### config.mk
export PLATFORM = asap7
export DESIGN_NAME = imem_loader
export DESIGN_NICKNAME = d
export VERILOG_FILES = /design/src/rtl/imem_loader_pkg.sv /design/src/rtl/imem_word_packer.sv /design/src/rtl/imem_loader.sv
export SDC_FILE = /design/constraint.sdc
export NUM_CORES = 1
export LEC_CHECK = 0
export BUFFER_PORTS_ARGS = -buffer_cell BUFx2_ASAP7_75t_R
export CORE_MARGIN = 2
export CORE_UTILIZATION = 55
export CORNER = BC
export CTS_CLUSTER_SIZE = 20
export DETAILED_ROUTE_END_ITERATION = 10
export PLACE_DENSITY_LB_ADDON = 0.05
export SYNTH_ARGS = -nofsm -noshare
export SYNTH_HDL_FRONTEND = slang
export SYNTH_SLANG_ARGS = --single-unit
### constraint.sdc
# times in ps, capacitances in fF
create_clock -name clk -period 382 [get_ports clk]
set_input_delay 38.2 -clock clk [delete_from_list [all_inputs] [get_ports clk]]
set_output_delay 38.2 -clock clk [all_outputs]
set_load 5 [all_outputs]
### src/rtl/imem_loader_pkg.sv
// Shared definitions for the instruction-memory boot loader and the instruction memory.
package imem_loader_pkg;

   localparam int IMEM_DEPTH  = 1024;
   localparam int IMEM_ADDR_W = 10;

   // Payload bytes arrive least-significant byte first.
   localparam bit BYTE_ORDER_LE = 1'b1;

   typedef enum logic [2:0] {
      S_IDLE,
      S_LEN0,
      S_LEN1,
      S_DATA,
      S_WRITE,
      S_CSUM,
      S_DONE,
      S_ERROR
   } state_t;

endpackage

### src/rtl/imem_word_packer.sv
// Assembles four stream bytes into one 32-bit word and flags the byte that completes it.
module imem_word_packer
   import imem_loader_pkg::*;
(
   input  logic        clk,
   input  logic        rst_n,
   input  logic        clear,
   input  logic        byte_en,
   input  logic [7:0]  byte_in,
   output logic [31:0] word_next,
   output logic        word_complete
);

   logic [1:0]  lane;
   logic [31:0] shreg;

   // Shifting right places the first byte in lane 0 once all four have arrived.
   assign word_next     = BYTE_ORDER_LE ? {byte_in, shreg[31:8]} : {shreg[23:0], byte_in};
   assign word_complete = byte_en && (lane == 2'd3);

   always_ff @(posedge clk or negedge rst_n) begin
      if (!rst_n) begin
         lane  <= 2'd0;
         shreg <= 32'd0;
      end else if (clear) begin
         lane  <= 2'd0;
         shreg <= 32'd0;
      end else if (byte_en) begin
         lane  <= lane + 2'd1;
         shreg <= word_next;
      end
   end

endmodule

### src/rtl/imem_loader.sv
// Boot loader: receives a length-prefixed, checksummed byte image and writes it into instruction memory.
module imem_loader
   import imem_loader_pkg::*;
#(
   parameter int DEPTH  = IMEM_DEPTH,
   parameter int ADDR_W = IMEM_ADDR_W
) (
   input  logic              clk,
   input  logic              rst_n,
   input  logic              start,
   input  logic [7:0]        in_data,
   input  logic              in_valid,
   output logic              in_ready,
   output logic              mem_we,
   output logic [ADDR_W-1:0] mem_addr,
   output logic [31:0]       mem_wdata,
   output logic              cpu_hold,
   output logic              done,
   output logic              error,
   output logic [ADDR_W:0]   words_loaded
);

   localparam logic [15:0] DEPTH_L = 16'(DEPTH);

   state_t            state, state_nxt;
   logic [15:0]       len;
   logic [15:0]       len_rx;
   logic [7:0]        csum;
   logic [ADDR_W-1:0] widx;
   logic [ADDR_W:0]   wl_inc;
   logic              accept;
   logic              start_ok;
   logic              byte_en;
   logic [31:0]       word_next;
   logic              word_complete;

   assign in_ready = (state == S_LEN0) || (state == S_LEN1) ||
                     (state == S_DATA) || (state == S_CSUM);
   assign accept   = in_valid && in_ready;
   assign start_ok = start && ((state == S_IDLE) || (state == S_DONE) || (state == S_ERROR));
   assign byte_en  = accept && (state == S_DATA);
   assign len_rx   = {in_data, len[7:0]};
   assign wl_inc   = words_loaded + 1'b1;

   imem_word_packer u_packer (
      .clk          (clk),
      .rst_n        (rst_n),
      .clear        (start_ok),
      .byte_en      (byte_en),
      .byte_in      (in_data),
      .word_next    (word_next),
      .word_complete(word_complete)
   );

   always_comb begin
      state_nxt = state;
      case (state)
         S_IDLE, S_DONE, S_ERROR: if (start) state_nxt = S_LEN0;
         S_LEN0: if (accept) state_nxt = S_LEN1;
         S_LEN1: begin
            if (accept) begin
               if (len_rx > DEPTH_L)      state_nxt = S_ERROR;
               else if (len_rx == 16'd0)  state_nxt = S_CSUM;
               else                       state_nxt = S_DATA;
            end
         end
         S_DATA:  if (word_complete) state_nxt = S_WRITE;
         S_WRITE: state_nxt = (16'(wl_inc) == len) ? S_CSUM : S_DATA;
         S_CSUM: begin
            if (accept) state_nxt = (in_data == csum) ? S_DONE : S_ERROR;
         end
         default: state_nxt = S_IDLE;
      endcase
   end

   always_ff @(posedge clk or negedge rst_n) begin
      if (!rst_n) begin
         state        <= S_IDLE;
         len          <= 16'd0;
         csum         <= 8'd0;
         widx         <= '0;
         words_loaded <= '0;
         mem_we       <= 1'b0;
         mem_addr     <= '0;
         mem_wdata    <= 32'd0;
         done         <= 1'b0;
         error        <= 1'b0;
         cpu_hold     <= 1'b0;
      end else begin
         state    <= state_nxt;
         done     <= (state_nxt == S_DONE);
         error    <= (state_nxt == S_ERROR);
         cpu_hold <= (state_nxt == S_LEN0) || (state_nxt == S_LEN1) || (state_nxt == S_DATA) ||
                     (state_nxt == S_WRITE) || (state_nxt == S_CSUM);
         mem_we   <= 1'b0;

         if (start_ok) begin
            len          <= 16'd0;
            csum         <= 8'd0;
            widx         <= '0;
            words_loaded <= '0;
         end
         if (accept && (state == S_LEN0)) len[7:0]  <= in_data;
         if (accept && (state == S_LEN1)) len[15:8] <= in_data;
         if (byte_en) csum <= csum + in_data;

         // Write strobe, address and data are registered together so they line up with WRITE.
         if (word_complete) begin
            mem_we    <= 1'b1;
            mem_addr  <= widx;
            mem_wdata <= word_next;
         end
         if (state == S_WRITE) begin
            words_loaded <= wl_inc;
            if (state_nxt == S_DATA) widx <= widx + 1'b1;
         end
      end
   end

endmodule

==> key figures, run 1 <==
Status
  • Status: complete, but fails checks
  • Failing checks: negative hold slack

Setup path
  • Critical path capture point type: register
  • Startpoint type of the worst setup path: register
  • Type of the worst setup path: reg2reg
  • Flop2flop setup slack: ~70 ps
  • Worst-path cell chain: INVx1 > AND2x2 > AND2x2 > NAND2x1 > INVx2 > BUFx3 > NAND2x1 > OA21x2
  • Worst path max stage delay: between 60 and 70 ps
  • Critical path's slowest cell: DFFASRHQNx1
  • Maximum fanout along the worst path: 61
  • Arrival time worst endpoint: ~360 ps
  • Critical Path RT: 428 ps

Place
  • Placed Instances: roughly 890
  • Dpl ws: 78.5 ps
  • Final GP Congestion: roughly 0.58
  • Dpl hpwl: approximately 1.3 mm
  • Number of port buffers: 69
  • Placed inst area: roughly 100 um2

Clock network
  • Clock Path Buffers: 2
  • H-tree depth: 4
  • CTS tree: built
  • Clock root buffer: BUFx4
  • Clock slew at reported path FFs: approximately 10 ps
  • CTS resizes: 0
  • Clock Sink Count: 120
  • Num CTS Buffers: 17
  • Worst skew pair latency: 61 ps

Floorplan
  • Die Wd: ~17 um
  • Placeable core area: approximately 160 um2
  • I/O pin count: 70
  • Standard-cell rows: 47
  • Overall die area: approximately 290 um2
  • Die height: 17.0 um
  • Starting Density: 56.6%

Drt
  • Vias/cell: around 6.7
  • M4 wire len: ~190 um
  • Vias: 6132
  • Post-DRT Antenna Nets: 0
  • Wire per inst: around 1.9 um
  • M3 wire length: slightly above 800 um
  • First-pass detailed-route iteration total: 4
  • DR DRC count: 0
  • Initial drt markers: slightly above 200
  • M2 wire length: around 680 um
  • Routed Wire Length: about 1.7 mm

Power
  • Clock network power share: 20.6%
  • Share of power burned in registers: 35.5%
  • Gate power share: ~44%
  • Net switching power: 0.989 mW
  • Static Leak: between 50 and 60 nW
  • PwrDens: approximately 25000 mW/mm2
  • Power Internal: approximately 1.7 mW
  • Max IR drop VDD: around 5.7 mV
  • Sw Share: between 30 and 40%
  • Pwr Total: 2.69 mW

Final layout
  • Fin nets: a little over 800
  • Multi-input logic area: 39.9 um2
  • Synth-to-layout area growth: 17.1%
  • Layout cell share with drive strength beyond 1: a little under a third
  • Layout fillers: ~870
  • Register area: 45.5 um2
  • Ant diodes: 0
  • Fin area: approximately 110 um2
  • Post-layout util: between 60% and 70%
  • Non-filler cells, final: between 900 and 1000

STA
  • Fmax: roughly 3.2 GHz
  • Clk_skew: 3.59 ps
  • Fin crit period: between 300 and 400 ps
  • Final Hold Viols: 1
  • Measured slew at the worst slew-check pin: roughly 220 ps
  • Final hold slack: -0.670 ps
  • Sum Neg Setup Slack: 0 ps
  • Final cycle utilization of the critical path: roughly four fifths
  • Setup ws final: 70.6 ps
  • Rel. slew slack: between 30% and 40%
  • RSZ-0062 raised after global routing: no
  • Setup violators final: 0
  • Max-slew violation count: 0

Yosys
  • Yosys top cell area share: roughly half
  • Commonest cells in the netlist: DFFASRHQNx1, INVx1, NAND2x1, OA21x2, OAI21x1
  • Yosys warns: 1
  • Count leader, synth: DFFASRHQNx1
  • Main synth FF type: DFFASRHQNx1
  • Cell accounting for the most synthesized area: DFFASRHQNx1
  • Post-synthesis sequential area ratio: between 40% and 50%
  • Synth area leaders: DFFASRHQNx1, OA21x2, NAND2x1
  • Syn_area_per_cell: roughly 0.15 um2
  • Synth cell types: 34
  • FF+latch count, synth: 120
  • Post-synthesis async set-or-reset flop share: between 90% and 100%
  • Mapped Area: slightly above 90 um2
  • Mapped Cells: 636

GRT
  • Vias in the first global route: between 5000 and 6000
  • Gr ovfl total: 0
  • Pin count of the biggest net entering global routing: 85
  • First-pass GRT wire length: about 2.8 mm
  • GRT Total Usage: around 7.5%

Run
  • Max-cap violations: 0

Min path
  • Hold WC Path Type: in2async
[worst paths after layout]
check	start	endpoint	cells past startpoint
max reg2reg	state[1]	mem_wdata[11]	8
min	rst_n	mem_wdata[7]	1
min reg2reg	words_loaded[10]	words_loaded[10]	1
max in group asynchronous	rst_n	u_packer.shreg[19]	2
max	state[1]	mem_wdata[11]	8
min in group clk	in_data[4]	len[12]	2
[routing by layer]
layer | share of wire (%) | track usage (%) | up-vias
M5 | 2.5 | 1.88 | 0
M3 | 48 | 14.0 | 354
M2 | 39 | 18.2 | 3439
M1 | - | - | 2286
M4 | 11 | 2.70 | 53
M7 | 0 | 0.0798 | -
M6 | 0 | 0 | 0
[what timing repair did]
action / 4_1_cts / 5_1_grt
hold buffers: 0 / 1
setup buffers: 0 / 0
endpoints found under the hold margin: 0 / 3
[state kept, by name (all words and copies together) (netlist names)]
| name | cells |
|---|---|
| u_packer.lane | 2 |
| u_packer.shreg | 24 |
| words_loaded | 11 |
| csum | 8 |
| error | 1 |
| mem_wdata | 32 |
| state | 3 |
| len | 16 |
| mem_we | 1 |
| cpu_hold | 1 |
| widx | 10 |
| done | 1 |
| mem_addr | 10 |
[area by class of cell]
cell class,instances,area share [%]
Clock inverter,5,0.349
Clock buffer,26,4.52
Tie cell,120,4.83
Inverter,97,3.92
Multi-Input combinational cell,379,36.7
Timing Repair Buffer,76,5.25
Tap cell,94,2.52
Sequential cell,120,41.9
[cells in the final DEF, fill, tap and decap left out, drive strengths merged, types with 3 or more instances in the layout]
cell type  instances
DFFASRHQN        120
TIEHI            120
INV              102
BUF              102
NAND2             66
OA21              64
OAI21             42
AO21              34
OA211             25
OR3               25
NOR2              21
XOR2              16
AND2              14
XNOR2             14
OR2               12
AND3              12
OR4                8
AND4               6
FA                 6
AND5               3
OR5                3
AOI21              3
AO32               3
[kinds of logic after synthesis]
group,after synthesis,synth area share [%]
flip-flops,120,49.1
AO/OA/AOI/OAI,173,19.8
other,1,0.0472
adder cells (fa/ha/maj),6,1.32
AND/OR/NAND/NOR,170,16.7
XOR/XNOR,30,5.22
buffers and inverters,136,7.91
[critical path, delay by kind of cell (launching register included)]
family | cells | cell delay, ps
buffers and inverters | 3 | 91
flip-flops | 1 | 66
AND/OR/NAND/NOR | 4 | 94
AO/OA/AOI/OAI | 1 | 19
[power by group through the flow]
stage	clock, mW	combinational (mW)	sequential [mW]
final	0.554	1.18	0.956
after floorplan	0	1.04	0.910
after CTS	0.557	1.19	0.958
after global placement	0	1.17	0.963
after global routing	0.573	1.24	0.971
after detailed placement	0	1.18	0.966
No activity file was read; power rests on OpenSTA's default activity.
==> run 2: changes to the inputs <==
Settings changed: ABC_AREA set to 1.
Clock period 382 ps to 325 ps, I/O delays scaled along.
==> key figures, run 2 <==
Status
  • Status: finished clean

Power
  • Static Leak: around 52 nW
  • Max IR drop VDD: between 5 and 6 mV
  • PwrDens: around 20000 mW/mm2

Final layout
  • Register area: between 40 and 50 um2
  • Ant diodes: 0
  • Biggest register: mem_wdata
  • Largest registers: mem_wdata: 32 flops, u_packer.shreg: 24 flops, len: 16 flops
  • Fin area: between 100 and 150 um2
  • Fin nets: roughly 870
  • Most frequent cells in the layout: INVx1, DFFASRHQNx1, TIEHIx1, NOR2x1, BUFx2
  • Non-filler cells, final: 957
  • Multi-input logic area: ~38 um2
  • Most common cell after layout, fill and taps aside: INVx1
  • Layout cell share with drive strength beyond 1: a little under 20%
  • Layout fillers: 900
  • Synth-to-layout area growth: 18.9%
  • Max reg flops: 32

STA
  • Final Hold Viols: 0
  • Fin crit period: about 290 ps
  • Final cycle utilization of the critical path: 89.5%
  • Final hold slack: 4.12 ps
  • Fmax: between 3 and 4 GHz
  • Measured slew at the worst slew-check pin: around 180 ps
  • Max-slew violation count: 0
  • Clk_skew: 3.70 ps
  • RSZ-0062 raised after global routing: no
  • Sum Neg Setup Slack: 0 ps
  • Setup violators final: 0
  • Rel. slew slack: 44.6%

Floorplan
  • Placeable core area: ~160 um2
  • Standard-cell rows: 47
  • Starting Density: a little under three fifths
  • Die Wd: 17.0 um
  • I/O pin count: 70
  • Die height: roughly 17 um
  • Overall die area: around 290 um2

Yosys
  • Mapped Area: a little over 90 um2
  • Synth area leaders: DFFASRHQNx1, NOR2x1, INVx1
  • Cell accounting for the most synthesized area: DFFASRHQNx1
  • Count leader, synth: INVx1
  • Yosys warns: 1
  • Post-synthesis sequential area ratio: between 40% and 50%
  • Synth cell types: 32
  • Mapped Cells: between 600 and 700
  • Post-synthesis async set-or-reset flop share: 100%
  • Yosys top cell area share: 49.2%
  • FF+latch count, synth: 120
  • Main synth FF type: DFFASRHQNx1
  • Commonest cells in the netlist: INVx1, DFFASRHQNx1, NOR2x1, AO21x1, AO32x1
  • Syn_area_per_cell: between 0.1 and 0.15 um2

Drt
  • Vias: 6200
  • Vias/cell: approximately 6.5
  • M2 wire length: approximately 610 um
  • Max Used Layer: M5
  • M4 wire len: ~150 um
  • Routed Wire Length: 1.76 mm
  • Initial drt markers: roughly 240
  • First-pass detailed-route iteration total: 4
  • Wire per inst: around 1.8 um
  • Post-DRT Antenna Nets: 0
  • DR DRC count: 0
  • M3 wire length: approximately 940 um

Place
  • Number of port buffers: 69
  • Placed inst area: 104 um2
  • Placed Instances: between 900 and 1000
  • Dpl hpwl: between 1 and 1.5 mm
  • Final GP Congestion: between 0.5 and 0.6

Setup path
  • Startpoint type of the worst setup path: register
  • Arrival time worst endpoint: around 340 ps
  • Type of the worst setup path: reg2reg
  • Critical path capture point type: register
  • Critical Path RT: between 300 and 400 ps
  • Reg2reg end: widx[7]
  • Reg2Reg Depth: 12
  • Reg-to-Reg Start: words_loaded[1]
  • Maximum fanout along the worst path: 16
  • Flop2flop setup slack: 34 ps

Clock network
  • CTS tree: built
  • Num CTS Buffers: 17
  • Clock root buffer: BUFx4
  • Clock Sink Count: 120
  • H-tree depth: 4
  • CTS resizes: 0
  • Clock Path Buffers: 2
  • Worst skew pair latency: between 60 and 70 ps
  • Clock slew at reported path FFs: about 11 ps

GRT
  • First-pass GRT wire length: 2.84 mm
  • Pin count of the biggest net entering global routing: 94
  • Vias in the first global route: 5806
  • Gr ovfl total: 0
  • GRT Total Usage: under 10%

Min path
  • Worst Hold Path Cells: 3
  • Worst Hold Path EP: len[0]
  • Hold WC Path Type: in2reg
  • Hold path start: in_data[0]

Run
  • Max-cap violations: 0
==> run 2: cell count changes after synthesis, moves of 14 or more <==
cell | before | now
AO21x1 | 34 | 63
AO32x1 | 3 | 50
INVx1 | 97 | 152
NAND2x1 | 65 | 36
NAND3x1 | 0 | 14
NOR2x1 | 21 | 81
OA211x2 | 25 | 0
OA21x2 | 64 | 3
OAI21x1 | 42 | 15
OR3x1 | 22 | 1
==> run 2: worst max-delay path, cell delays in order, from the launching register on <==
cell	delay [ps]
DFFASRHQNx1	61
NOR2x2	34
NAND2x2	28
NOR2x2	21
NAND2x2	14
INVx1	9
OAI21x1	11
NAND2x1	11
NOR3x1	13
AOI21x1	14
BUFx3	27
NOR2x1	11
AO21x2	14
==> run 2: worst max-delay path by stage <==
| stage | from | to | slack (ps) | depth (start not counted) |
|---|---|---|---|---|
| detailed placement | words_loaded[1] | cpu_hold | 39 | 12 |
| finish | words_loaded[1] | widx[7] | 34 | 12 |
| global placement | in_data[0] | csum[6] | 44 | 12 |
| CTS | words_loaded[1] | cpu_hold | 36 | 12 |
| floorplan | words_loaded[2] | widx[7] | 58 | 11 |
| global route | words_loaded[1] | cpu_hold | 21 | 12 |
==> run 2: metrics by stage <==
step | setup WS [ps] | total power, mW | utilization [%]
2_1_floorplan | 57.6 | 1.47 | -
3_3_place_gp | 44.1 | 1.59 | 63.5
3_5_place_dp | 39.3 | 1.60 | 63.5
4_1_cts | 36.4 | 2.25 | 67.2
5_1_grt | 20.8 | 2.32 | 67.2
6_report | 34.0 | 2.24 | 67.2
==> run 2: cells by family (layout without fill, tap and decap cells) <==
group | count (synthesis) | in the layout | synth area share (%)
xor gates and xnor gates | 22 | 22 | 3.83
DFF | 120 | 120 | 49.2
adders and majority gates | 6 | 6 | 1.32
AOI/OAI and AO/OA | 152 | 152 | 17.2
other | 1 | 120 | 0.0473
buffers and inverters | 182 | 271 | 9.80
and+or+nand+nor | 172 | 172 | 18.6
==> run 2: repair_timing <==
action | CTS | global route
endpoints found under the setup margin | 0 | 0
hold buffers | 10 | 1
setup buffers | 0 | 0
endpoints found under the hold margin | 49 | 4
==> run 2: power by group <==
part	internal (mW)	switching, mW	leakage, nW
Sequential	0.613	0.118	12.4
Clock	0.422	0.227	4.85
Combinational	0.347	0.516	34.5
Total	1.38	0.861	51.7
==> run 2: final cells by class <==
cell class	instances	share of cell area (%)
sequential	120	41.3
tap	94	2.49
multi-input combinational	352	34.5
timing repair buffer	87	5.97
clock inverter	5	0.344
tie	120	4.77
inverter	153	6.11
clock buffer	26	4.46
==> run 2: layer usage <==
metal,global-route usage [%],vias up
M7,0,-
M6,0,0
M5,2.08,0
M4,2.33,52
M3,16.2,321
M2,16.1,3473
M1,-,2354
==> run 3: changes to the inputs <==
Settings changed: ABC_AREA 1 to not set.
==> key figures, run 3 (synthesis results as in run 1) <==
Clock network
  • Worst skew pair latency: 62 ps
  • Clock slew at reported path FFs: approximately 10 ps
  • CTS resizes: 0
  • CTS tree: built
  • Clock root buffer: BUFx4
  • Clock Path Buffers: 2
  • H-tree depth: 4
  • Setup Buffers After CTS: 0
  • Clock Sink Count: 120
  • Cts hold-fix bufs: 8
  • Num CTS Buffers: 17

GRT
  • Gr ovfl total: 0
  • Pin count of the biggest net entering global routing: between 80 and 90
  • GRT Total Usage: under 10%
  • First-pass GRT wire length: roughly 2.8 mm
  • Vias in the first global route: approximately 5500

Setup path
  • Critical path capture point type: register
  • Worst path max stage delay: approximately 43 ps
  • Critical path's slowest cell: DFFASRHQNx1
  • Startpoint type of the worst setup path: register
  • Arrival time worst endpoint: 350 ps
  • Type of the worst setup path: reg2reg
  • Critical Path RT: about 370 ps
  • WP buf/inv: 3
  • Maximum fanout along the worst path: 81
  • Worst-path cell chain: INVx1 > AND2x2 > AND2x2 > NAND2x1 > INVx2 > BUFx6f > NAND2x1 > OA21x2
  • Cell class contributing the biggest share of worst-path delay: simple AND/OR/NAND/NOR gates

Floorplan
  • Die height: approximately 17 um
  • Standard-cell rows: 47
  • Placeable core area: between 150 and 200 um2
  • Starting Density: a little under three fifths
  • I/O pin count: 70
  • Overall die area: 288 um2
  • Die Wd: between 15 and 20 um

STA
  • Fin crit period: 304 ps
  • Rel. slew slack: roughly 36%
  • RSZ-0062 raised after global routing: no
  • Fmax: 3.28 GHz
  • Final Hold Viols: 0
  • Setup violators final: 0
  • Sum Neg Setup Slack: 0 ps
  • Max-slew violation count: 0
  • Clk_skew: 4.17 ps
  • Final cycle utilization of the critical path: a little over nine tenths
  • Measured slew at the worst slew-check pin: between 200 and 250 ps

Drt
  • Initial drt markers: around 230
  • Vias: between 6000 and 7000
  • Post-DRT Antenna Nets: 0
  • Wire per inst: about 1.9 um
  • Routed Wire Length: around 1.7 mm
  • DR DRC count: 0
  • Vias/cell: between 6 and 7
  • First-pass detailed-route iteration total: 4

Final layout
  • Max reg flops: 32
  • Biggest register: mem_wdata
  • Most frequent cells in the layout: DFFASRHQNx1, TIEHIx1, INVx1, BUFx2, NAND2x1
  • Ant diodes: 0
  • Fin nets: about 840
  • Layout fillers: about 900
  • Layout cell share with drive strength beyond 1: ~33%
  • Synth-to-layout area growth: 18.3%
  • Largest registers: mem_wdata: 32 flops, u_packer.shreg: 24 flops, len: 16 flops
  • Non-filler cells, final: between 900 and 1000

Place
  • Number of port buffers: 69
  • Final GP Congestion: approximately 0.6
  • Dpl hpwl: around 1.2 mm
  • Placed Instances: ~900

Power
  • PwrDens: approximately 29000 mW/mm2
  • Static Leak: ~54 nW
  • Max IR drop VDD: approximately 6.5 mV

Status
  • Status: finished clean

Run
  • Max-cap violations: 0

Min path
  • Hold WC Path Type: in2async
==> run 3: cell types whose count changed in the layout (fill, tap and decap cells not counted), moves of 29 or more <==
cell	previous run	this run
AO21x1	63	34
AO32x1	50	3
INVx1	152	96
NAND2x1	35	65
NOR2x1	81	21
OA21x2	3	64
==> run 3: final timing paths <==
| check | startpoint | endpoint | slack, ps | cells after the start |
|---|---|---|---|---|
| setup / recovery | state[1] | mem_wdata[18] | 21 | 8 |
| hold / removal | rst_n | mem_wdata[15] | 5 | 3 |
| setup reg to reg | state[1] | mem_wdata[18] | 21 | 8 |
| hold reg to reg | widx[8] | widx[8] | 45 | 1 |
| max in group asynchronous | rst_n | mem_wdata[11] | 233 | 4 |
| min in group clk | in_data[0] | mem_wdata[24] | 5 | 3 |
==> run 3: per-layer routing <==
metal	track usage [%]	routed length, um	vias to the layer above
M6	0	0	0
M1	-	-	2316
M2	17.9	693	3449
M3	14.1	814	335
M4	2.44	179	52
M5	2.15	46	0
M7	0	0	-
==> run 3: final cells by class <==
cell class	instances	area [um2]	share of cell area [%]
clock buffer	26	4.80	4.37
clock inverter	5	0.408	0.372
inverter	97	4.26	3.88
multi-input combinational	379	39.9	36.3
sequential	120	45.5	41.5
tap	94	2.74	2.50
tie	120	5.25	4.78
timing repair buffer	91	6.94	6.32
==> run 3: tightest hold or removal path, stage by stage <==
cell,delay (ps)
BUFx2,10
BUFx2,12
BUFx3,39
==> run 3: stage by stage <==
| step | hold WS [ps] | total power [mW] | setup slack, ps | util (%) | area [um2] |
|---|---|---|---|---|---|
| CTS | 0.205 | 3.17 | 26.3 | 66.9 | 110 |
| detailed placement | 44.0 | 2.53 | 30.5 | 63.4 | 104 |
| finish | 5.13 | 3.16 | 20.6 | 67.0 | 110 |
| global route | 3.65 | 3.26 | 14.8 | 67.0 | 110 |
| floorplan | 15.6 | 2.29 | 43.6 | - | 97.9 |
| global placement | 43.7 | 2.52 | 36.0 | 63.4 | 104 |
==> run 3: power breakdown <==
part | internal [mW] | leakage, nW | switching, mW | total [mW]
Combinational | 0.693 | 35.9 | 0.722 | 1.41
Clock | 0.409 | 4.73 | 0.228 | 0.637
Sequential | 0.895 | 13.6 | 0.211 | 1.11
